### src/rtl/bus_wrr_arbiter_pkg.sv
// Shared types and default sizing for the weighted round-robin bus arbiter.
package bus_arb_pkg;

  localparam int unsigned DRVS_DEF  = 8;
  localparam int unsigned WGT_W_DEF = 4;
  localparam int unsigned TMO_DEF   = 16;

  typedef enum logic {
    IDLE  = 1'b0,
    GRANT = 1'b1
  } arb_state_e;

endpackage

### src/rtl/bus_wrr_arbiter_if.sv
// Request/grant and weight-programming bundle between bus drivers and the arbiter.
interface bus_wrr_arbiter_if #(
  parameter int unsigned DRVS  = 8,
  parameter int unsigned WGT_W = 4
);
  localparam int unsigned IW = $clog2(DRVS);

  logic [DRVS-1:0]  pndng;
  logic             done;
  logic             wgt_we;
  logic [IW-1:0]    wgt_idx;
  logic [WGT_W-1:0] wgt_data;
  logic [DRVS-1:0]  gnt;
  logic             gnt_vld;
  logic [IW-1:0]    gnt_id;
  logic             err_tmo;

  modport master (
    output pndng, done, wgt_we, wgt_idx, wgt_data,
    input  gnt, gnt_vld, gnt_id, err_tmo
  );

  modport slave (
    input  pndng, done, wgt_we, wgt_idx, wgt_data,
    output gnt, gnt_vld, gnt_id, err_tmo
  );
endinterface

### src/rtl/bus_wrr_arbiter_rr_pick.sv
// Rotating priority encoder: first set request after ptr, wrapping modulo DRVS.
module rr_pick #(
  parameter int unsigned DRVS = 8,
  localparam int unsigned IW  = $clog2(DRVS)
) (
  input  logic [DRVS-1:0] req,
  input  logic [IW-1:0]   ptr,
  output logic [DRVS-1:0] gnt,
  output logic [IW-1:0]   idx,
  output logic            any
);

  // Scan from farthest to nearest so the nearest requester after ptr wins.
  always_comb begin
    logic [IW-1:0] p;
    gnt = '0;
    idx = '0;
    any = 1'b0;
    p   = '0;
    for (int unsigned k = DRVS; k >= 1; k--) begin
      p = IW'((32'(ptr) + k) % DRVS);
      if (req[p]) begin
        gnt    = '0;
        gnt[p] = 1'b1;
        idx    = p;
        any    = 1'b1;
      end
    end
  end

endmodule

### src/rtl/bus_wrr_arbiter.sv
// Weighted round-robin bus arbiter with per-holder packet credit and grant timeout.
module bus_wrr_arbiter
  import bus_arb_pkg::*;
#(
  parameter int unsigned DRVS  = DRVS_DEF,
  parameter int unsigned WGT_W = WGT_W_DEF,
  parameter int unsigned TMO   = TMO_DEF
) (
  input  logic             clk,
  input  logic             reset,
  bus_wrr_arbiter_if.slave bus
);

  localparam int unsigned IW = $clog2(DRVS);
  localparam int unsigned TW = $clog2(TMO + 1);

  arb_state_e       state_q, state_d;
  logic [DRVS-1:0]  gnt_q, gnt_d;
  logic             vld_q, vld_d;
  logic [IW-1:0]    id_q, id_d;
  logic             err_q, err_d;
  logic [WGT_W-1:0] credit_q, credit_d;
  logic [TW-1:0]    tmo_q, tmo_d;
  logic [IW-1:0]    ptr_q, ptr_d;
  logic [WGT_W-1:0] wgt_q [DRVS];

  logic [DRVS-1:0]  pick_gnt;
  logic [IW-1:0]    pick_idx;
  logic             pick_any;

  rr_pick #(.DRVS(DRVS)) u_pick (
    .req (bus.pndng),
    .ptr (ptr_q),
    .gnt (pick_gnt),
    .idx (pick_idx),
    .any (pick_any)
  );

  // Weight table; a load in the same cycle as a write sees the old value.
  always_ff @(posedge clk or posedge reset) begin
    if (reset) begin
      for (int unsigned i = 0; i < DRVS; i++) wgt_q[i] <= WGT_W'(1);
    end else if (bus.wgt_we) begin
      wgt_q[bus.wgt_idx] <= bus.wgt_data;
    end
  end

  // State and registered outputs.
  always_ff @(posedge clk or posedge reset) begin
    if (reset) begin
      state_q  <= IDLE;
      gnt_q    <= '0;
      vld_q    <= 1'b0;
      id_q     <= '0;
      err_q    <= 1'b0;
      credit_q <= '0;
      tmo_q    <= '0;
      ptr_q    <= IW'(DRVS - 1);
    end else begin
      state_q  <= state_d;
      gnt_q    <= gnt_d;
      vld_q    <= vld_d;
      id_q     <= id_d;
      err_q    <= err_d;
      credit_q <= credit_d;
      tmo_q    <= tmo_d;
      ptr_q    <= ptr_d;
    end
  end

  // Next-state: grant on any request from IDLE; release on credit exhaustion, drop or timeout.
  always_comb begin
    logic release_c;
    state_d   = state_q;
    gnt_d     = gnt_q;
    vld_d     = vld_q;
    id_d      = id_q;
    err_d     = 1'b0;
    credit_d  = credit_q;
    tmo_d     = tmo_q;
    ptr_d     = ptr_q;
    release_c = 1'b0;
    unique case (state_q)
      IDLE: begin
        if (pick_any) begin
          state_d  = GRANT;
          gnt_d    = pick_gnt;
          vld_d    = 1'b1;
          id_d     = pick_idx;
          credit_d = (wgt_q[pick_idx] == '0) ? WGT_W'(1) : wgt_q[pick_idx];
          tmo_d    = '0;
        end
      end
      GRANT: begin
        if (bus.done) begin
          tmo_d = '0;
          if (credit_q > WGT_W'(1) && bus.pndng[id_q]) credit_d = credit_q - WGT_W'(1);
          else release_c = 1'b1;
        end else if (!bus.pndng[id_q]) begin
          release_c = 1'b1;
        end else if (tmo_q == TW'(TMO - 1)) begin
          release_c = 1'b1;
          err_d     = 1'b1;
        end else begin
          tmo_d = tmo_q + TW'(1);
        end
        if (release_c) begin
          state_d = IDLE;
          gnt_d   = '0;
          vld_d   = 1'b0;
          ptr_d   = id_q;
        end
      end
      default: state_d = IDLE;
    endcase
  end

  assign bus.gnt     = gnt_q;
  assign bus.gnt_vld = vld_q;
  assign bus.gnt_id  = id_q;
  assign bus.err_tmo = err_q;

endmodule

### src/flat_wrapper.sv
// flat-port wrapper written by rule: the top's interface ports become plain ports
module bus_wrr_arbiter_flat import bus_arb_pkg::*;
#(
  parameter int unsigned DRVS  = DRVS_DEF,
  parameter int unsigned WGT_W = WGT_W_DEF,
  parameter int unsigned TMO   = TMO_DEF
)
  (clk, reset, bus_pndng, bus_done, bus_wgt_we, bus_wgt_idx, bus_wgt_data, bus_gnt, bus_gnt_vld, bus_gnt_id, bus_err_tmo);
  bus_wrr_arbiter_if #(.DRVS(DRVS), .WGT_W(WGT_W)) bus_i ();
  input  logic clk;
  input  logic reset;
  input wire logic [$bits(bus_i.pndng)-1:0] bus_pndng;
  input wire logic [$bits(bus_i.done)-1:0] bus_done;
  input wire logic [$bits(bus_i.wgt_we)-1:0] bus_wgt_we;
  input wire logic [$bits(bus_i.wgt_idx)-1:0] bus_wgt_idx;
  input wire logic [$bits(bus_i.wgt_data)-1:0] bus_wgt_data;
  output wire logic [$bits(bus_i.gnt)-1:0] bus_gnt;
  output wire logic [$bits(bus_i.gnt_vld)-1:0] bus_gnt_vld;
  output wire logic [$bits(bus_i.gnt_id)-1:0] bus_gnt_id;
  output wire logic [$bits(bus_i.err_tmo)-1:0] bus_err_tmo;
  assign bus_i.pndng = bus_pndng;
  assign bus_i.done = bus_done;
  assign bus_i.wgt_we = bus_wgt_we;
  assign bus_i.wgt_idx = bus_wgt_idx;
  assign bus_i.wgt_data = bus_wgt_data;
  assign bus_gnt = bus_i.gnt;
  assign bus_gnt_vld = bus_i.gnt_vld;
  assign bus_gnt_id = bus_i.gnt_id;
  assign bus_err_tmo = bus_i.err_tmo;
  bus_wrr_arbiter #(.DRVS(DRVS), .WGT_W(WGT_W), .TMO(TMO)) u_core (.clk(clk), .reset(reset), .bus(bus_i));
endmodule
### config.mk
export PLATFORM = ihp-sg13g2
export DESIGN_NAME = bus_wrr_arbiter_flat
export DESIGN_NICKNAME = d
export VERILOG_FILES = /design/src/rtl/bus_wrr_arbiter_pkg.sv /design/src/rtl/bus_wrr_arbiter_if.sv /design/src/rtl/bus_wrr_arbiter_rr_pick.sv /design/src/rtl/bus_wrr_arbiter.sv /design/src/flat_wrapper.sv
export SDC_FILE = /design/constraint.sdc
export NUM_CORES = 1
export LEC_CHECK = 0
export BUFFER_PORTS_ARGS = -buffer_cell sg13g2_buf_4
export CAP_MARGIN = 20
export CORE_ASPECT_RATIO = 0.75
export CORE_MARGIN = 18
export CORE_UTILIZATION = 56
export DETAILED_ROUTE_END_ITERATION = 6
export PLACE_DENSITY = 0.8
export SLEW_MARGIN = 0
export SYNTH_ARGS = -nofsm -noshare
export SYNTH_HDL_FRONTEND = slang
export SYNTH_SLANG_ARGS = --single-unit
### constraint.sdc
create_clock -name clk -period 2 [get_ports clk]
set_input_delay 0.1 -clock clk [delete_from_list [all_inputs] [get_ports clk]]
set_output_delay 0.1 -clock clk [all_outputs]
set_load 0.02 [all_outputs]
### ihp-sg13g2_excerpts/config.mk
# Excerpt of ihp-sg13g2/config.mk
# A value set with ?= is a default, which the design's own settings replace.
export DONT_USE_CELLS += \
sg13g2_lgcp_1 \
sg13g2_sighold \
sg13g2_slgcp_1 \
sg13g2_dfrbp_2
export CORE_MARGIN ?= 17.5
export PLACE_DENSITY ?= 0.65
export MIN_ROUTING_LAYER    ?= Metal2
export MAX_ROUTING_LAYER    ?= Metal5
### ihp-sg13g2_excerpts/tech.lef
# Excerpt of ihp-sg13g2/lef/sg13g2_tech.lef
LAYER Metal1
  TYPE ROUTING ;
  DIRECTION HORIZONTAL ;
  PITCH 0.42 ;
  WIDTH 0.16 ;
END Metal1
LAYER Metal2
  TYPE ROUTING ;
  DIRECTION VERTICAL ;
  PITCH 0.48 ;
  WIDTH 0.20 ;
END Metal2
LAYER Metal3
  TYPE ROUTING ;
  DIRECTION HORIZONTAL ;
  PITCH 0.42 ;
  WIDTH 0.20 ;
END Metal3
LAYER Metal4
  TYPE ROUTING ;
  DIRECTION VERTICAL ;
  PITCH 0.48 ;
  WIDTH 0.20 ;
END Metal4
LAYER Metal5
  TYPE ROUTING ;
  DIRECTION HORIZONTAL ;
  PITCH 0.42 ;
  WIDTH 0.20 ;
END Metal5
# Excerpt of ihp-sg13g2/lef/sg13g2_stdcell.lef
SITE CoreSite
  CLASS CORE ;
  SIZE 0.48 BY 3.78 ;
END CoreSite
### ihp-sg13g2_excerpts/setRC.tcl
# Excerpt of ihp-sg13g2/setRC.tcl
# Resistance in kohm and capacitance in pF, per um of wire. Final timing uses extracted values instead.
set_layer_rc -layer Metal2 -resistance 2.53519E-03 -capacitance 1.69121E-04
set_layer_rc -layer Metal3 -resistance 1.54329E-03 -capacitance 1.82832E-04
set_layer_rc -layer Metal4 -resistance 6.31424E-04 -capacitance 1.66454E-04
set_layer_rc -layer Metal5 -resistance 6.84051E-04 -capacitance 8.57431E-05
set_wire_rc -signal -resistance 2.07259E-03 -capacitance 1.73072E-04
set_wire_rc -clock -resistance 2.48603E-03 -capacitance 1.44812E-04
### ihp-sg13g2_excerpts/cells.lib
/* Excerpt of the cell library that the flow read, with its values unchanged. It holds, for a
   selection of cell families, the type with the most instances after synthesis of run 1. Some cells
   of the worst setup path after layout of run 1 are included. Some of that path's arcs have their
   delay table, in full. Where several tables fit an arc's edges, the slowest sets its delay; tables
   that set no delay on this path are left out. The other tables are samples, cut to their first
   index points. Other cells, attributes and tables are omitted. */
/* ihp-sg13g2/lib/sg13g2_stdcell_typ_1p20V_25C.lib */
library (sg13g2_stdcell_typ_1p20V_25C) {
  delay_model : table_lookup;
  capacitive_load_unit (1,pf);
  leakage_power_unit : "1pW";
  time_unit : "1ns";
  voltage_unit : "1V";
  input_threshold_pct_fall : 50;
  input_threshold_pct_rise : 50;
  nom_temperature : 25;
  nom_voltage : 1.2;
  output_threshold_pct_fall : 50;
  output_threshold_pct_rise : 50;
  slew_lower_threshold_pct_fall : 20;
  slew_lower_threshold_pct_rise : 20;
  slew_upper_threshold_pct_fall : 80;
  slew_upper_threshold_pct_rise : 80;
  operating_conditions (sg13g2_stdcell_typ_1p20V_25C) {
    process : 1;
    temperature : 25;
    voltage : 1.2;
  }
  power_lut_template (POWER_7x7ds1) {
    variable_1 : input_transition_time;
    variable_2 : total_output_net_capacitance;
  }
  lu_table_template (TIMING_DELAY_7x7ds1) {
    variable_1 : input_net_transition;
    variable_2 : total_output_net_capacitance;
  }
  power_lut_template (passive_POWER_7x1ds1) {
    variable_1 : input_transition_time;
  }
  cell (sg13g2_a21oi_1) {
    area : 9.072;
    pin (Y) {
      direction : "output";
      function : "!((A1*A2)+B1)";
      timing () {
        related_pin : "A2";
        timing_sense : negative_unate;
        timing_type : combinational;
        cell_fall (TIMING_DELAY_7x7ds1) {
          index_1 ("0.0186, 0.0966, 0.174, 0.3294, 0.6408, 1.263, 2.5074");
          index_2 ("0.001, 0.0234, 0.039, 0.0648, 0.108, 0.18, 0.3");
          values ( \
            "0.0437264, 0.138243, 0.202253, 0.307777, 0.484323, 0.777835, 1.26719", \
            "0.0725252, 0.175583, 0.240124, 0.345771, 0.522307, 0.816419, 1.30523", \
            "0.0914559, 0.207923, 0.275062, 0.381905, 0.558629, 0.85247, 1.34211", \
            "0.117786, 0.261257, 0.336195, 0.449849, 0.629933, 0.924408, 1.41415", \
            "0.153592, 0.344823, 0.436272, 0.566693, 0.762833, 1.06775, 1.55973", \
            "0.200996, 0.46861, 0.587389, 0.752247, 0.983912, 1.32493, 1.84301", \
            "0.265774, 0.637842, 0.805929, 1.027, 1.32473, 1.73945, 2.33171" \
          );
        }
      }
    }
    pin (A1) {
      direction : "input";
      capacitance : 0.00301392;
    }
    pin (A2) {
      direction : "input";
      capacitance : 0.00304949;
    }
    pin (B1) {
      direction : "input";
      capacitance : 0.00287829;
    }
  }
  cell (sg13g2_buf_16) {
    area : 45.36;
    pin (X) {
      direction : "output";
      function : "A";
      timing () {
        related_pin : "A";
        timing_sense : positive_unate;
        timing_type : combinational;
        cell_rise (TIMING_DELAY_7x7ds1) {
          index_1 ("0.0186, 0.0966, 0.174, 0.3294, 0.6408, 1.263, 2.5074");
          index_2 ("0.001, 0.3744, 0.624, 1.0368, 1.728, 2.88, 4.8");
          values ( \
            "0.0559696, 0.129942, 0.174003, 0.246122, 0.366899, 0.567565, 0.901839", \
            "0.09361, 0.168776, 0.212744, 0.284899, 0.405533, 0.606663, 0.940961", \
            "0.118026, 0.195208, 0.238981, 0.311206, 0.431669, 0.632459, 0.966917", \
            "0.153532, 0.234971, 0.278392, 0.350112, 0.470125, 0.670778, 1.00496", \
            "0.20233, 0.294003, 0.336776, 0.408536, 0.527923, 0.72739, 1.06152", \
            "0.267844, 0.375442, 0.419163, 0.490642, 0.60992, 0.808407, 1.14129", \
            "0.357741, 0.487835, 0.534002, 0.609052, 0.728364, 0.926306, 1.25873" \
          );
        }
      }
    }
    pin (A) {
      direction : "input";
      capacitance : 0.0170499;
    }
  }
  cell (sg13g2_dfrbpq_1) {
    area : 48.9888;
    cell_leakage_power : 510.516;
    pin (Q) {
      direction : "output";
      function : "IQ";
    }
    pin (CLK) {
      direction : "input";
      capacitance : 0.00276968;
      internal_power () {
        rise_power (passive_POWER_7x1ds1) {
          index_1 ("0.0186, 0.0966");
          values ( \
            "0.0110468, 0.0106605" \
          );
        }
      }
    }
    pin (D) {
      direction : "input";
      capacitance : 0.00141962;
    }
    pin (RESET_B) {
      direction : "input";
      capacitance : 0.00508666;
    }
    ff (IQ,IQN) {
      clear : "RESET_B'";
      clocked_on : "CLK";
      next_state : "D";
    }
  }
  cell (sg13g2_mux2_1) {
    area : 18.144;
    cell_leakage_power : 246.339;
    pin (X) {
      direction : "output";
      function : "(!S*A0)+(S*A1)";
      internal_power () {
        related_pin : "S";
        rise_power (POWER_7x7ds1) {
          index_1 ("0.0186, 0.0966");
          index_2 ("0.001, 0.0234");
          values ( \
            "0.00907677, 0.00945737", \
            "0.00898543, 0.00934673" \
          );
        }
      }
    }
    pin (A0) {
      direction : "input";
      capacitance : 0.00278055;
    }
    pin (A1) {
      direction : "input";
      capacitance : 0.00288461;
    }
    pin (S) {
      direction : "input";
      capacitance : 0.00505031;
    }
  }
  cell (sg13g2_mux2_2) {
    area : 19.9584;
    pin (X) {
      direction : "output";
      function : "(!S*A0)+(S*A1)";
      timing () {
        related_pin : "S";
        timing_sense : negative_unate;
        timing_type : combinational;
        when : "(A0 * !A1)";
        cell_fall (TIMING_DELAY_7x7ds1) {
          index_1 ("0.0186, 0.0966, 0.174, 0.3294, 0.6408, 1.263, 2.5074");
          index_2 ("0.001, 0.0468, 0.078, 0.1296, 0.216, 0.36, 0.6");
          values ( \
            "0.15996, 0.238554, 0.27659, 0.335951, 0.43254, 0.592519, 0.858846", \
            "0.193317, 0.272163, 0.310003, 0.369416, 0.466192, 0.626262, 0.892759", \
            "0.214624, 0.293276, 0.331283, 0.390525, 0.48729, 0.647503, 0.913652", \
            "0.245266, 0.323874, 0.36169, 0.42102, 0.517797, 0.677954, 0.944068", \
            "0.28999, 0.36845, 0.406695, 0.465923, 0.56268, 0.722743, 0.98889", \
            "0.352524, 0.431608, 0.469421, 0.528779, 0.62552, 0.785975, 1.05203", \
            "0.437078, 0.517357, 0.555379, 0.61486, 0.71183, 0.872073, 1.13843" \
          );
        }
      }
    }
    pin (A0) {
      direction : "input";
      capacitance : 0.00277208;
    }
    pin (A1) {
      direction : "input";
      capacitance : 0.00287527;
    }
    pin (S) {
      direction : "input";
      capacitance : 0.00504218;
    }
  }
  cell (sg13g2_nand2_1) {
    area : 7.2576;
    cell_leakage_power : 81.2456;
    pin (Y) {
      direction : "output";
      function : "!(A*B)";
    }
    pin (A) {
      direction : "input";
      capacitance : 0.00288593;
    }
    pin (B) {
      direction : "input";
      capacitance : 0.00297812;
    }
  }
  cell (sg13g2_nor2_1) {
    area : 7.2576;
    cell_leakage_power : 82.9235;
    pin (Y) {
      direction : "output";
      function : "!(A+B)";
    }
    pin (A) {
      direction : "input";
      capacitance : 0.00304068;
    }
    pin (B) {
      direction : "input";
      capacitance : 0.00291906;
    }
  }
  cell (sg13g2_o21ai_1) {
    area : 9.072;
    cell_leakage_power : 126.64;
    pin (Y) {
      direction : "output";
      function : "!((A1+A2)*B1)";
    }
    pin (A1) {
      direction : "input";
      capacitance : 0.00337155;
    }
    pin (A2) {
      direction : "input";
      capacitance : 0.0033406;
    }
    pin (B1) {
      direction : "input";
      capacitance : 0.00320963;
    }
  }
}
== After elaboration in Yosys (flattened, before gate mapping) ==
Cells that the tools add are included.
Storage, ports and cells
  output and inout port bits: 13
  input bits: 19
  register bits after elaboration: 58
  logic and storage cells: 164
Cells by class
  mux-type cells: 91
  bitwise gates (word level): 3
  add/sub/neg operators: 10
  $lt $le $gt $ge: 21
  equal/unequal tests: 7
  reductions and logical operators: 16
Operators by type and width (number)
  two-way mux 8 bit: 10
  two-way mux 1 bit: 37
  < comparator 3 x 4 -> 1 bit, second input constant: 9
  bitwise mux 32 bit: 1
  two-way mux 4 bit: 7
  binary-select mux 1 bit (select 3 bit): 9
  demux 1 bit (select 3 bit): 8
  >= comparator 3 x 1 -> 1 bit, second input constant: 8
  two-way mux 3 bit: 8
  two-way mux 5 bit: 4
  case mux 8 bit (2 select lines): 1
  adder 3 bit, second input constant: 4
  binary-select mux 4 bit (select 3 bit): 1
  demux 4 bit (select 3 bit): 1
  logical AND 1 bit: 10
  case mux 5 bit (2 select lines): 1
  >= comparator 4 bit, second input constant: 2
  NOT 3 -> 4 bit: 2
  case mux 4 bit (2 select lines): 1
  adder 3 x 1 -> 3 bit, second input constant: 2
  adder 3 x 2 -> 3 bit, second input constant: 2
  != test 2 bit, second input constant: 3
  != test 3 bit, second input constant: 2
  AND reduction 2 bit: 3
  10 further kinds: 12

== Logic depth before layout (Yosys ltp) ==
Gate-level depths: netlist of run 1.
  depth after elaboration: 19
  depth in mapped cells: 15
  gate-level depth less buffers: 10

== Hierarchy ==
From an unflattened synthesis of run 1, not the netlist that was laid out.
Unflattened totals
  cells, all modules: 590
  area, all modules: 8995.0 um2
By module, submodules not included
  bus_wrr_arbiter: times used 1, sequential area each 2841.4 um2, cells each 251, area an instance 5103.9 um2
  rr_pick: times used 1, sequential area each 0.0 um2, cells each 339, area an instance 3891.1 um2

== Worst setup path after synthesis of run 1 ==
OpenSTA, ideal clock, no wires.
  path type: register to register
  start point: register u_core.ptr_q[1]
  end point: register u_core.credit_q[0]
  clock period less this slack: 2.058 ns
  required time: 1.873 ns
  setup time: 0.127 ns
  data arrival time: 1.931 ns
  setup slack: -0.058 ns
  path buffers: 4
  stages on the path, launching flop included: 15
  path through: dfrbpq_1 buf_16 mux2_1 buf_2 mux2_2 a221oi_1 a22oi_1 or4_1 nand4_1 buf_2 buf_8 mux2_1 mux4_1 or4_1 o21ai_1
On the way
  cells in the longest elaborated chain, start to end: 19
  elaborated cells between the ends (all ways): 50
  those cells by class: add/sub: 8; eq/ne: 1; mux: 38; bitwise: 1; reduce/logical: 2
RTL lines
  start: declaration: RTL line bus_wrr_arbiter.sv:24  | logic [IW-1:0] ptr_q, ptr_d;
  start signal: assignment: RTL line bus_wrr_arbiter.sv:58  | ptr_q <= IW'(DRVS - 1);
  start signal: assignment: RTL line bus_wrr_arbiter.sv:67  | ptr_q <= ptr_d;
  adder 3 x 1 -> 3 bit: RTL line bus_wrr_arbiter_rr_pick.sv:21  | p = IW'((32'(ptr) + k) % DRVS);
  binary-select mux 1 bit (select 3 bit): RTL line bus_wrr_arbiter_rr_pick.sv:22  | if (req[p]) begin
  two-way mux 1 bit (not written as such): RTL line bus_wrr_arbiter_rr_pick.sv:22
  two-way mux 3 bit (8 in a row): RTL line bus_wrr_arbiter_rr_pick.sv:22
  NOT 3 -> 4 bit (not written as such): RTL line bus_wrr_arbiter.sv:90  | credit_d = (wgt_q[pick_idx] == '0) ? WGT_W'(1) : wgt_q[pick_idx];
  binary-select mux 4 bit (select 3 bit): RTL line bus_wrr_arbiter.sv:90
  two-way mux 4 bit (not written as such) (2 in a row): RTL line bus_wrr_arbiter.sv:90
  zero test 4 bit: RTL line bus_wrr_arbiter.sv:90
  two-way mux 4 bit: RTL line bus_wrr_arbiter.sv:90
  two-way mux 4 bit: RTL line bus_wrr_arbiter.sv:85  | if (pick_any) begin
  case mux 4 bit (2 select lines): RTL line bus_wrr_arbiter.sv:83  | unique case (state_q)
  end signal: assignment: RTL line bus_wrr_arbiter.sv:65  | credit_q <= credit_d;
  end: declaration: RTL line bus_wrr_arbiter.sv:22  | logic [WGT_W-1:0] credit_q, credit_d;
Several ways; a longest one is shown, not always the timed one. The select of a mux whose other input is x is not followed.
A chain may end at the register's enable or synchronous reset.

== Worst setup path after layout of run 1 ==
  start point: register u_core.ptr_q[1]
  end point: register u_core.credit_q[1]
Same word-level chain as after synthesis.

== Use of the excerpt's cells after synthesis of run 1 ==
Instances and area
  o21ai_1: number 69, area of all instances 626.0 um2
  dfrbpq_1: number 58, area of all instances 2841.4 um2
  mux2_1: number 57, area of all instances 1034.2 um2
  nor2_1: number 46, area of all instances 333.8 um2
  nand2_1: number 41, area of all instances 297.6 um2
  a21oi_1: number 39, area of all instances 353.8 um2
  mux2_2: number 3, area of all instances 59.9 um2
  buf_16: number 2, area of all instances 90.7 um2
  other types (26): number 277, area of all instances 3217.6 um2
  total: number 592, area of all instances 8855.0 um2

== Cell delays on the worst setup path of the routed design of run 1 ==
Loads are pin plus wire capacitance. Wire resistance can move a delay away from a plain table lookup.
Launch
  path type: register to register
  launch clock arrival: 0.2994 ns
Arc by arc
  dfrbpq_2: arc CLK to Q, edges rise to rise, wire delay to the input 0.0000 ns, input transition 0.0286 ns, fanout 8, load capacitance 0.0483 pF, cell delay 0.2456 ns
  buf_2: arc A to X, edges rise to rise, wire delay to the input 0.0010 ns, input transition 0.1051 ns, fanout 2, load capacitance 0.0190 pF, cell delay 0.1240 ns
  buf_1: arc A to X, edges rise to rise, wire delay to the input 0.0005 ns, input transition 0.0510 ns, fanout 2, load capacitance 0.0170 pF, cell delay 0.1103 ns
  mux2_2: arc S to X, edges rise to fall, wire delay to the input 0.0003 ns, input transition 0.0772 ns, fanout 4, load capacitance 0.0244 pF, cell delay 0.2250 ns
  mux4_1: arc A2 to X, edges fall to fall, wire delay to the input 0.0003 ns, input transition 0.0683 ns, fanout 2, load capacitance 0.0183 pF, cell delay 0.2523 ns
  buf_4: arc A to X, edges fall to fall, wire delay to the input 0.0006 ns, input transition 0.0874 ns, fanout 4, load capacitance 0.0274 pF, cell delay 0.1138 ns
  nor2_2: arc A to Y, edges fall to rise, wire delay to the input 0.0005 ns, input transition 0.0363 ns, fanout 2, load capacitance 0.0145 pF, cell delay 0.0857 ns
  nand3_1: arc A to Y, edges rise to fall, wire delay to the input 0.0003 ns, input transition 0.0843 ns, fanout 1, load capacitance 0.0148 pF, cell delay 0.1552 ns
  nand4_1: arc D to Y, edges fall to rise, wire delay to the input 0.0003 ns, input transition 0.1599 ns, fanout 1, load capacitance 0.0143 pF, cell delay 0.1372 ns
  buf_8: arc A to X, edges rise to rise, wire delay to the input 0.0002 ns, input transition 0.1023 ns, fanout 4, load capacitance 0.0438 pF, cell delay 0.1122 ns
  buf_16: arc A to X, edges rise to rise, wire delay to the input 0.0012 ns, input transition 0.0372 ns, fanout 3, load capacitance 0.0332 pF, cell delay 0.0711 ns
  mux4_1: arc S1 to X, edges rise to fall, wire delay to the input 0.0013 ns, input transition 0.0228 ns, fanout 1, load capacitance 0.0054 pF, cell delay 0.1253 ns
  mux2_1: arc A1 to X, edges fall to fall, wire delay to the input 0.0000 ns, input transition 0.0452 ns, fanout 2, load capacitance 0.0182 pF, cell delay 0.1651 ns
  buf_2: arc A to X, edges fall to fall, wire delay to the input 0.0004 ns, input transition 0.0803 ns, fanout 1, load capacitance 0.0138 pF, cell delay 0.1071 ns
  o21ai_1: arc A2 to Y, edges fall to rise, wire delay to the input 0.0003 ns, input transition 0.0348 ns, fanout 1, load capacitance 0.0126 pF, cell delay 0.1468 ns
  a21oi_1: arc A2 to Y, edges rise to fall, wire delay to the input 0.0002 ns, input transition 0.1595 ns, fanout 1, load capacitance 0.0082 pF, cell delay 0.1247 ns
At the end point
  data arrival time: 2.6082 ns
  required time: 2.1653 ns
  setup slack: -0.4429 ns

==> results of run 1 <==
## path summary, 6_finish.rpt
path,cells after the start,to,from
setup / recovery,15,u_core.credit_q[1]$_DFFE_PP0P_,u_core.ptr_q[1]$_DFFE_PP1P_
hold / removal,2,u_core.wgt_q[29]$_DFFE_PP0P_,bus_wgt_data[1]
min in group asynchronous,2,u_core.tmo_q[1]$_DFFE_PP0P_,reset
setup reg to reg,15,u_core.credit_q[1]$_DFFE_PP0P_,u_core.ptr_q[1]$_DFFE_PP1P_
hold reg to reg,1,u_core.bus.err_tmo$_DFF_PP0_,u_core.tmo_q[4]$_DFFE_PP0P_
max in group asynchronous,4,u_core.wgt_q[11]$_DFFE_PP0P_,reset
## power groups by stage
stage               clock (mW)  sequential (mW)  combinational (mW)
floorplan                    0             2.19                3.71
global placement             0             2.23                5.21
detailed placement           0             2.25                5.45
CTS                       1.76             2.24                6.04
global route              1.84             2.28                7.18
finish                    1.77             2.26                6.95
## synth_stat cells (6+ instances only)
cell       n
a21o_1    11
a21oi_1   39
a221oi_1  11
a22oi_1   30
and2_1    18
and3_1     9
buf_1     33
buf_2     18
buf_4      9
dfrbpq_1  58
inv_1     22
mux2_1    57
mux4_1    16
nand2_1   41
nand2b_1  11
nand3_1   18
nor2_1    46
nor2b_1   20
nor3_1    15
nor4_1     6
o21ai_1   69
## cell usage in the layout (no fill, tap or decap), types with 16 or more instances in the layout
master,n
buf_1,164
o21ai_1,69
mux2_1,56
dfrbpq_1,56
nand2_1,40
nor2_1,40
buf_4,39
a21oi_1,38
buf_2,38
a22oi_1,30
inv_1,28
nor2b_1,20
buf_8,19
nand3_1,18
buf_16,17
mux4_1,16
## per-layer routing
layer	share of wire, %	GRT usage (%)	wire length (um)
Metal5	2.4	0.2643	719
Metal2	40	34.19	11780
Metal3	41	21.38	12240
Metal4	17	2.935	4932
## sequential cells by signal, indices dropped and copies added (netlist names)
signal              flops
u_core.bus.err_tmo      1
u_core.bus.gnt          8
u_core.bus.gnt_id       3
u_core.bus.gnt_vld      1
u_core.credit_q         4
u_core.ptr_q            3
u_core.state_q          1
u_core.tmo_q            5
u_core.wgt_q           32
## worst max-delay path: stages (launching register included)
cell and delay (ns):
dfrbpq_2 0.25, buf_2 0.12, buf_1 0.11, mux2_2 0.23, mux4_1 0.25, buf_4 0.11
nor2_2 0.09, nand3_1 0.16, nand4_1 0.14, buf_8 0.11, buf_16 0.07, mux4_1 0.13
mux2_1 0.17, buf_2 0.11, o21ai_1 0.15, a21oi_1 0.12
## per-stage QoR
step | total power, mW | cells | area [sq um] | hold slack [ns] | setup TNS [ns]
4_1_cts | 10.04 | 800 | 11350 | 0.01927 | -0.7969
5_1_grt | 11.30 | 811 | 11620 | 0.02434 | -4.718
3_3_place_gp | 7.436 | 744 | 10240 | 0.2665 | -0.02271
2_1_floorplan | 5.904 | 592 | 8858 | 0.2510 | 0
3_5_place_dp | 7.693 | 744 | 10240 | 0.2712 | -0.4090
6_report | 10.98 | 811 | 11620 | 0.03498 | -4.305
## area by class of cell
class,count,area share (%)
Inverter,24,1.156
Clock inverter,6,0.2811
Multi-Input combinational cell,445,45.36
Timing Repair Buffer,252,21.71
Sequential cell,58,24.48
Clock buffer,26,7.011
## kinds of logic after synthesis
| kind of cell | count (synthesis) |
|---|---|
| simple gates | 207 |
| mux | 76 |
| flops | 58 |
| xor+xnor | 2 |
| compound gates | 160 |
| buf+inv | 89 |
## repair_timing
item	CTS	global route
setup buffers	26	13
pin swaps	16	30
endpoints found under the setup margin	20	22
hold endpoints to repair	5	0
hold buffers	1	0
resized for setup	16	39
==> metrics.csv, run 1 <==
metric,value,unit
Yosys Warn Count,1,
outcome,"complete, but fails checks",
H-tree lvl count,4,
Critical Path Source Type,register,
initial antenna violation count,0,
Total Routing Usage GR,14.23,%
total gr overflow,0,
clock network power share,16.1,%
diode count,0,
#FFs+latches synth,58,
Max Fclk,409.4,MHz
Final Core Density,75.73,%
clk slew on worst S/H paths,0.03,ns
fin. max-slew vios,0,
Switching Power,4.362,mW
Synth top area share,32.09,%
CTS Buffer Depth,2,
Synth area leaders,"dfrbpq_1 (32%), mux2_1 (12%), o21ai_1 (7.1%)",
Nets,817,
global-route wire length before repair,42.24,mm
CTS tree,done,
setup ws final,-0.4429,ns
Die ar.,26260,sq um
CORE AREA,15340,sq um
Post-Syn Nets,611,
layout filler cell count,572,
worst min path class,in -> reg,
root buffer cell,buf_8,
Mapped Cells,592,
final WL,29.67,mm
First-pass DRT Iterations,5,
Worst slew margin,78.11,%
final setup vio count,22,
sequential fraction of the synthesis area,32.09,%
Simple-Gate Fraction of Synth Area,20.86,%
Period minus WS final,2.443,ns
post-synthesis mux area share,19.24,%
TritonCTS buffer count,17,
Critical Path AT,2.61,ns
Synth Cell Area,8856,sq um
Crit Path Category,reg -> reg,
Final period util,122.1,%
Lkg Pwr,348.3,nW
via count,6402,
Cell Rows,28,
ANT nets after route,0,
vias in the first global route,5729,
predominant post-synthesis flop cell,dfrbpq_1,
worst-skew pair later-pin latency,0.30,ns
r2r setup slk,-0.44,ns
pre-CTS setup slack,-0.1840,ns
Comb pwr share,63.3,%
num tapcells,0,
Register Area,2845,sq um
die width,181.2,um
Sw Share,39.72,%
"Hold Violations, Final",0,
HPWL Detailed,18.89,mm
Worst Max-Slew Pin Slew,0.5488,ns
die height,144.9,um
Placer Congestion,0.6077,
layout cell share with drive strength beyond 1,18.25,%
Yosys top cell by area,dfrbpq_1,
xor/xnor share of the synthesized area,0.3278,%
register share of total power,20.6,%
Pint,6.620,mW
distinct cell type count after synthesis,34,
Max VDD drop,16.11,mV
Worst EP required,2.17,ns
clock skew,0.006391,ns
CP endpoint kind,register,
Pwr Density,945.2,nW/um^2
failing checks,"fanout limit, setup timing",
Synth Area per Inst,14.96,sq um
vias per inst,7.894,
max-cap violations,0,
IO Count,32,
largest family of logic cells by synthesized area,simple AND/OR/NAND/NOR gates,
CP max FO,8,
pins over their fanout limit,1,
largest net degree at the start of global routing,17,
DRC,0,
initial drt markers,1236,
Avg WL per Cell,36.59,um
Initial Util,57.72,%
Syn-to-layout area delta,31.20,%
IO buf count,31,
RSZ-0062 raised after global routing,true,
Compound-Gate Fraction of Synth Area,18.12,%
Sink Count,58,
multi-input combinational cell area,5271,sq um
Power figures use the tool's default switching activity.
==> run 2: changes to the inputs <==
Settings changed: RECOVER_POWER set to 50.
==> run 2 against run 1 <==
Net effect: first-iteration DRC count is 1.2% lower; critical endpoint is now u_core.credit_q[0]$_DFFE_PP0P_; count of clock-buffer cells in the layout did not move; highest routed layer unchanged; core utilization did not move; sequential power is essentially flat; final cell count unchanged; non-clock buffer count stayed put; largest power group unchanged; the run still ends with fanout limit, setup timing unresolved; die area stayed put; largest cell class unchanged.
==> metrics.csv, run 2 (synthesis results as in run 1) <==
metric,value,unit,change
RSZ-0062 raised after global routing,true,,
final WL,29.68,mm,about the same
pre-CTS setup slack,-0.1840,ns,unchanged
HPWL Detailed,18.89,mm,unchanged
total gr overflow,0,,unchanged
critical-path cell list,buf_2 -> buf_1 -> mux2_2 -> mux4_1 -> buf_4 -> nor2_2 -> nand3_1 -> nand4_1 -> buf_8 -> buf_8 -> mux2_1 -> mux4_1 -> or4_1 -> o21ai_1,,
die height,144.9,um,unchanged
DRC,0,,unchanged
Worst EP required,2.17,ns,about the same
Max Fclk,408.9,MHz,-0.12%
CP top delay family,multiplexers,,
WP buf/inv,5,,-1
Pwr Density,945.2,nW/um^2,about the same
Syn-to-layout area delta,31.20,%,unchanged
H-tree lvl count,4,,unchanged
Crit Path Category,reg -> reg,,
Overall Power,10.98,mW,about the same
ANT nets after route,0,,unchanged
Cell Rows,28,,unchanged
Die ar.,26260,sq um,unchanged
diode count,0,,unchanged
Period minus WS final,2.446,ns,+0.002889 ns
Lkg Pwr,348.0,nW,about the same
CP max FO,8,,unchanged
Placer Congestion,0.6077,,unchanged
worst-skew pair later-pin latency,0.30,ns,about the same
CTS tree,done,,
Initial Util,57.72,%,unchanged
max FFs per register,32,,unchanged
failing checks,"fanout limit, setup timing",,
initial antenna violation count,0,,unchanged
via count,6403,,+0.016%
Worst path max stage delay,0.25,ns,about the same
fin. max-slew vios,0,,unchanged
CORE AREA,15340,sq um,unchanged
Total Routing Usage GR,14.23,%,unchanged
IO buf count,31,,unchanged
Max VDD drop,16.16,mV,+0.28%
num tapcells,0,,unchanged
Worst slew margin,77.73,%,-0.38 points
most frequent cells in the layout,"buf_1 (164), o21ai_1 (69), mux2_1 (56), dfrbpq_1 (56)",,
Final period util,122.3,%,+0.14 points
largest net degree at the start of global routing,17,,unchanged
max-cap violations,0,,unchanged
Avg WL per Cell,36.60,um,about the same
Sink Count,58,,unchanged
First-pass DRT Iterations,5,,unchanged
Crit-path slowest cell,mux4_1,,
die width,181.2,um,unchanged
Critical Path Source Type,register,,
outcome,"complete, but fails checks",,
TritonCTS buffer count,17,,unchanged
vias in the first global route,5729,,unchanged
clk slew on worst S/H paths,0.03,ns,about the same
"Hold Violations, Final",0,,unchanged
vias per inst,7.895,,about the same
initial drt markers,1221,,-1.2%
global-route wire length before repair,42.24,mm,unchanged
root buffer cell,buf_8,,
Nets,817,,unchanged
clock skew,0.008097,ns,+0.001706 ns
Critical Path AT,2.61,ns,about the same
IO Count,32,,unchanged
CTS Buffer Depth,2,,unchanged
layout cell share with drive strength beyond 1,18.00,%,-0.25 points
Worst Max-Slew Pin Slew,0.5584,ns,+0.009651 ns
layout filler cell count,572,,unchanged
worst min path class,in -> reg,,
final setup vio count,21,,-4.5%
CP endpoint kind,register,,
setup ws final,-0.4457,ns,-0.002889 ns
"most common cell after layout, fill and taps aside",buf_1,,
Reg with most FFs,u_core.wgt_q,,
pins over their fanout limit,1,,unchanged
## run 2: cell types whose count changed in the layout (fill, tap and decap cells not counted)
cell,before,now
buf_4,39,37
dlygate4sd2_1,0,2
## run 2: worst register-to-register path: stages (launching register included)
cell      delay [ns]
dfrbpq_2        0.24
buf_2           0.13
buf_1           0.11
mux2_2          0.23
mux4_1          0.24
buf_4           0.11
nor2_2          0.09
nand3_1         0.16
nand4_1         0.14
buf_8           0.11
buf_8           0.08
mux2_1          0.19
mux4_1          0.25
or4_1           0.20
o21ai_1         0.04
## run 2: worst paths after layout
check | slack [ns] | start | end | cells past startpoint
hold / removal | 0.03 | bus_wgt_data[1] | u_core.wgt_q[29]$_DFFE_PP0P_ | 2
hold reg to reg | 0.28 | u_core.tmo_q[4]$_DFFE_PP0P_ | u_core.bus.err_tmo$_DFF_PP0_ | 1
setup / recovery | -0.45 | u_core.ptr_q[1]$_DFFE_PP1P_ | u_core.credit_q[0]$_DFFE_PP0P_ | 14
min in group asynchronous | 0.28 | reset | u_core.tmo_q[1]$_DFFE_PP0P_ | 2
setup reg to reg | -0.45 | u_core.ptr_q[1]$_DFFE_PP1P_ | u_core.credit_q[0]$_DFFE_PP0P_ | 14
max in group asynchronous | 1.14 | reset | u_core.wgt_q[4]$_DFFE_PP1P_ | 4
## run 2: layout make-up
type | count | area, sq um | share of cell area [%]
clock inverters | 6 | 32.66 | 0.2811
multi-input cells | 445 | 5271 | 45.36
clock buffers | 26 | 814.7 | 7.011
flip-flops and latches | 58 | 2845 | 24.48
inverters | 24 | 134.3 | 1.156
repair buffers | 252 | 2522 | 21.71
## run 2: metrics by stage
step	hold WS, ns	setup TNS (ns)	cell area (sq um)	util (%)	cells
final	0.03443	-4.604	11620	75.73	811
after detailed placement	0.2712	-0.4090	10240	66.73	744
after global routing	0.02434	-4.718	11620	75.73	811
after CTS	0.01927	-0.7969	11350	73.99	800
after global placement	0.2665	-0.02271	10240	66.73	744
after floorplan	0.2510	0	8858	-	592
## run 2: power by group
part / internal, mW / switching (mW)
sequential: 2.03 / 0.227
clock: 1.26 / 0.515
combinational: 3.33 / 3.62
## run 2: timing repair
action | in CTS | in global routing
setup buffers | 26 | 13
endpoints found under the setup margin | 20 | 22
gates resized for setup | 16 | 39
pin swaps | 16 | 30
hold endpoints to repair | 5 | 0
hold buffers | 1 | 0
## run 2: layer usage
layer | share of wire, % | routed length (um) | vias up | GRT usage [%]
Metal5 | 2.7 | 811 | - | 0.2643
Metal4 | 17 | 4916 | 137 | 2.935
Metal3 | 41 | 12210 | 783 | 21.38
Metal2 | 40 | 11740 | 2880 | 34.19
Metal1 | - | - | 2603 | -
==> run 3: changes to the inputs <==
Settings changed: CORE_UTILIZATION 56 to 60.
Clock period 2 ns to 2.5 ns, I/O delays scaled along.
==> run 3 against run 2 <==
Net effect: the flow finishes with violations (fanout limit); final area down 14%; die area down 5.2%; clock skew down 0.0037 ns; count of clock-buffer cells in the layout down 9; worst hold slack worse by 0.021 ns; largest power group unchanged; core utilization down 5.6 points; global-route usage down 2.7 points; wire length down 30%; sequential cell count unchanged; critical endpoint unchanged; sequential share of layout area up 4.0 points.
==> metrics.csv, run 3 (synthesis results as in run 1) <==
metric,value,unit,change
Sw Share,37.88,%,-1.8 points
Lkg Pwr,344.4,nW,-1.0%
max FFs per register,32,,unchanged
Max Fclk,416.7,MHz,+1.9%
IO Count,32,,unchanged
Period minus WS final,2.400,ns,-0.04593 ns
Syn-to-layout area delta,12.83,%,
CTS Buffer Depth,2,,unchanged
Pwr Density,697.1,nW/um^2,-26%
Worst path max stage delay,0.35,ns,+0.10 ns
total gr overflow,0,,unchanged
wire length on Metal4,1.268,mm,-74%
worst-skew pair later-pin latency,0.29,ns,about the same
via count,4978,,-22%
ANT nets after route,0,,unchanged
CP max FO,7,,-1
layout filler cell count,653,,+14%
failing checks,fanout limit,,
vias per inst,7.542,,-4.5%
Max VDD drop,7.772,mV,-52%
Worst Max-Slew Pin Slew,0.5244,ns,-0.03400 ns
worst min path class,in -> reg,,
Placer Congestion,0.5884,,-3.2%
Pint,4.327,mW,-35%
First-pass DRT Iterations,4,,-1
Metal2 WL,9.231,mm,-21%
outcome,"complete, but fails checks",,
max-cap violations,0,,unchanged
clk slew on worst S/H paths,0.03,ns,about the same
most frequent cells in the layout,"buf_1 (75), o21ai_1 (69), dfrbpq_1 (58), mux2_1 (56), nor2_1 (46)",,
Crit-path slowest cell,mux4_1,,
DR top layer,Metal5,,
Avg WL per Cell,31.33,um,-14%
fin. max-slew vios,0,,unchanged
die width,176.3,um,-2.7%
final setup vio count,0,,-100%
"Hold Violations, Final",0,,unchanged
pins over their fanout limit,1,,unchanged
initial drt markers,542,,-56%
Nets,675,,-17%
final WL,20.68,mm,-30%
Critical Path Source Type,register,,
Switching Power,2.639,mW,-40%
register share of total power,25.6,%,+5.0 points
vias in the first global route,4701,,-18%
IO buf count,31,,unchanged
diode count,0,,unchanged
layout cell share with drive strength beyond 1,10.00,%,-8.0 points
CORE AREA,14260,sq um,-7.1%
root buffer cell,buf_8,,
critical-path cell list,buf_2 -> buf_1 -> mux4_1 -> nand3_1 -> a21oi_1 -> o21ai_1 -> and2_1 -> mux4_1 -> mux2_1 -> or4_1 -> o21ai_1,,
Cell Rows,27,,-3.6%
largest net degree at the start of global routing,17,,unchanged
Total Routing Usage GR,11.55,%,-2.7 points
Comb pwr share,55.4,%,-7.9 points
TritonCTS buffer count,17,,unchanged
Worst slew margin,79.08,%,+1.4 points
wire length on Metal3,10.01,mm,-18%
clock network power share,19.0,%,+2.9 points
DRC,0,,unchanged
Initial Util,62.12,%,+4.4 points
global-route wire length before repair,32.63,mm,-23%
Critical Path AT,2.56,ns,-0.05 ns
Crit Path Category,reg -> reg,,
"most common cell after layout, fill and taps aside",buf_1,,
Final Core Density,70.09,%,-5.6 points
Reg with most FFs,u_core.wgt_q,,
setup_tns,0,ns,+4.604 ns
die height,141.2,um,-2.5%
num tapcells,0,,unchanged
Die ar.,24890,sq um,-5.2%
clock skew,0.004398,ns,-0.003699 ns
CTS Hold Bufs,0,,-1
Worst EP required,2.66,ns,+0.49 ns
Final period util,95.99,%,-26 points
Sink Count,58,,unchanged
H-tree lvl count,4,,unchanged
initial antenna violation count,0,,unchanged
CTS tree,done,,
HPWL Detailed,15.78,mm,-16%
CP endpoint kind,register,,
## run 3: changes by cell type in the layout (fill, tap and decap cells not counted), sizes merged
cell	delta
buf	-150
dlygate4sd3	-1
## run 3: worst paths after layout
| kind | from | to | slack (ns) | cells after the start |
|---|---|---|---|---|
| worst max-delay path | u_core.ptr_q[0]$_DFFE_PP1P_ | u_core.credit_q[0]$_DFFE_PP0P_ | 0.10 | 11 |
| worst min-delay path | bus_wgt_data[0] | u_core.wgt_q[16]$_DFFE_PP1P_ | 0.01 | 2 |
| worst max register to register | u_core.ptr_q[0]$_DFFE_PP1P_ | u_core.credit_q[0]$_DFFE_PP0P_ | 0.10 | 11 |
| worst min register to register | u_core.tmo_q[4]$_DFFE_PP0P_ | u_core.bus.err_tmo$_DFF_PP0_ | 0.28 | 1 |
| max in group asynchronous | reset | u_core.wgt_q[19]$_DFFE_PP0P_ | 1.62 | 4 |
| min in group asynchronous | reset | u_core.bus.gnt_id[0]$_DFFE_PP0P_ | 0.34 | 2 |
## run 3: final cells by class
cell class / count / area, sq um / area share [%]
clock buffers: 17 / 749.3 / 7.500
flip-flops and latches: 58 / 2841 / 28.44
clock inverters: 6 / 32.66 / 0.3269
inverters: 24 / 134.3 / 1.344
repair buffers: 110 / 1045 / 10.46
multi-input cells: 445 / 5189 / 51.93
## run 3: layer usage
layer   vias to the layer above  GRT usage, %
Metal1                     2312             -
Metal2                     2344         26.87
Metal3                      299         19.85
Metal4                       23        0.3333
Metal5                        -             0
## run 3: power groups by stage
| stage | Clock, mW | Combinational, mW | Sequential, mW |
|---|---|---|---|
| floorplan | 0 | 2.97 | 1.75 |
| global placement | 0 | 3.59 | 1.78 |
| detailed placement | 0 | 3.66 | 1.80 |
| CTS | 1.33 | 3.73 | 1.79 |
| global route | 1.37 | 4.11 | 1.81 |
| finish | 1.32 | 3.86 | 1.79 |
## run 3: what timing repair did
item | CTS | global route
gates resized for setup | 0 | 4
setup buffers | 0 | 3
setup endpoints to repair | 0 | 3
endpoints found under the hold margin | 0 | 0
## run 3: worst max-delay path: cells and delay by family, from the launching register on
kind | cells | cell delay (ns)
AOI/OAI and AO/OA | 3 | 0.32
buffers and inverters | 2 | 0.38
DFF | 1 | 0.28
muxes | 3 | 0.75
and+or+nand+nor | 3 | 0.53
## run 3: stage by stage
stage | setup WS, ns | area (sq um) | power (mW) | cells | hold WS, ns
detailed placement | 0.1740 | 9230 | 5.453 | 634 | 0.2759
finish | 0.1002 | 9992 | 6.966 | 660 | 0.01373
global route | -0.005148 | 9992 | 7.296 | 660 | 0.007542
CTS | 0.09793 | 10010 | 6.847 | 657 | 0.0005790
global placement | 0.1965 | 9230 | 5.378 | 634 | 0.2667
floorplan | 0.4418 | 8856 | 4.722 | 592 | 0.2510
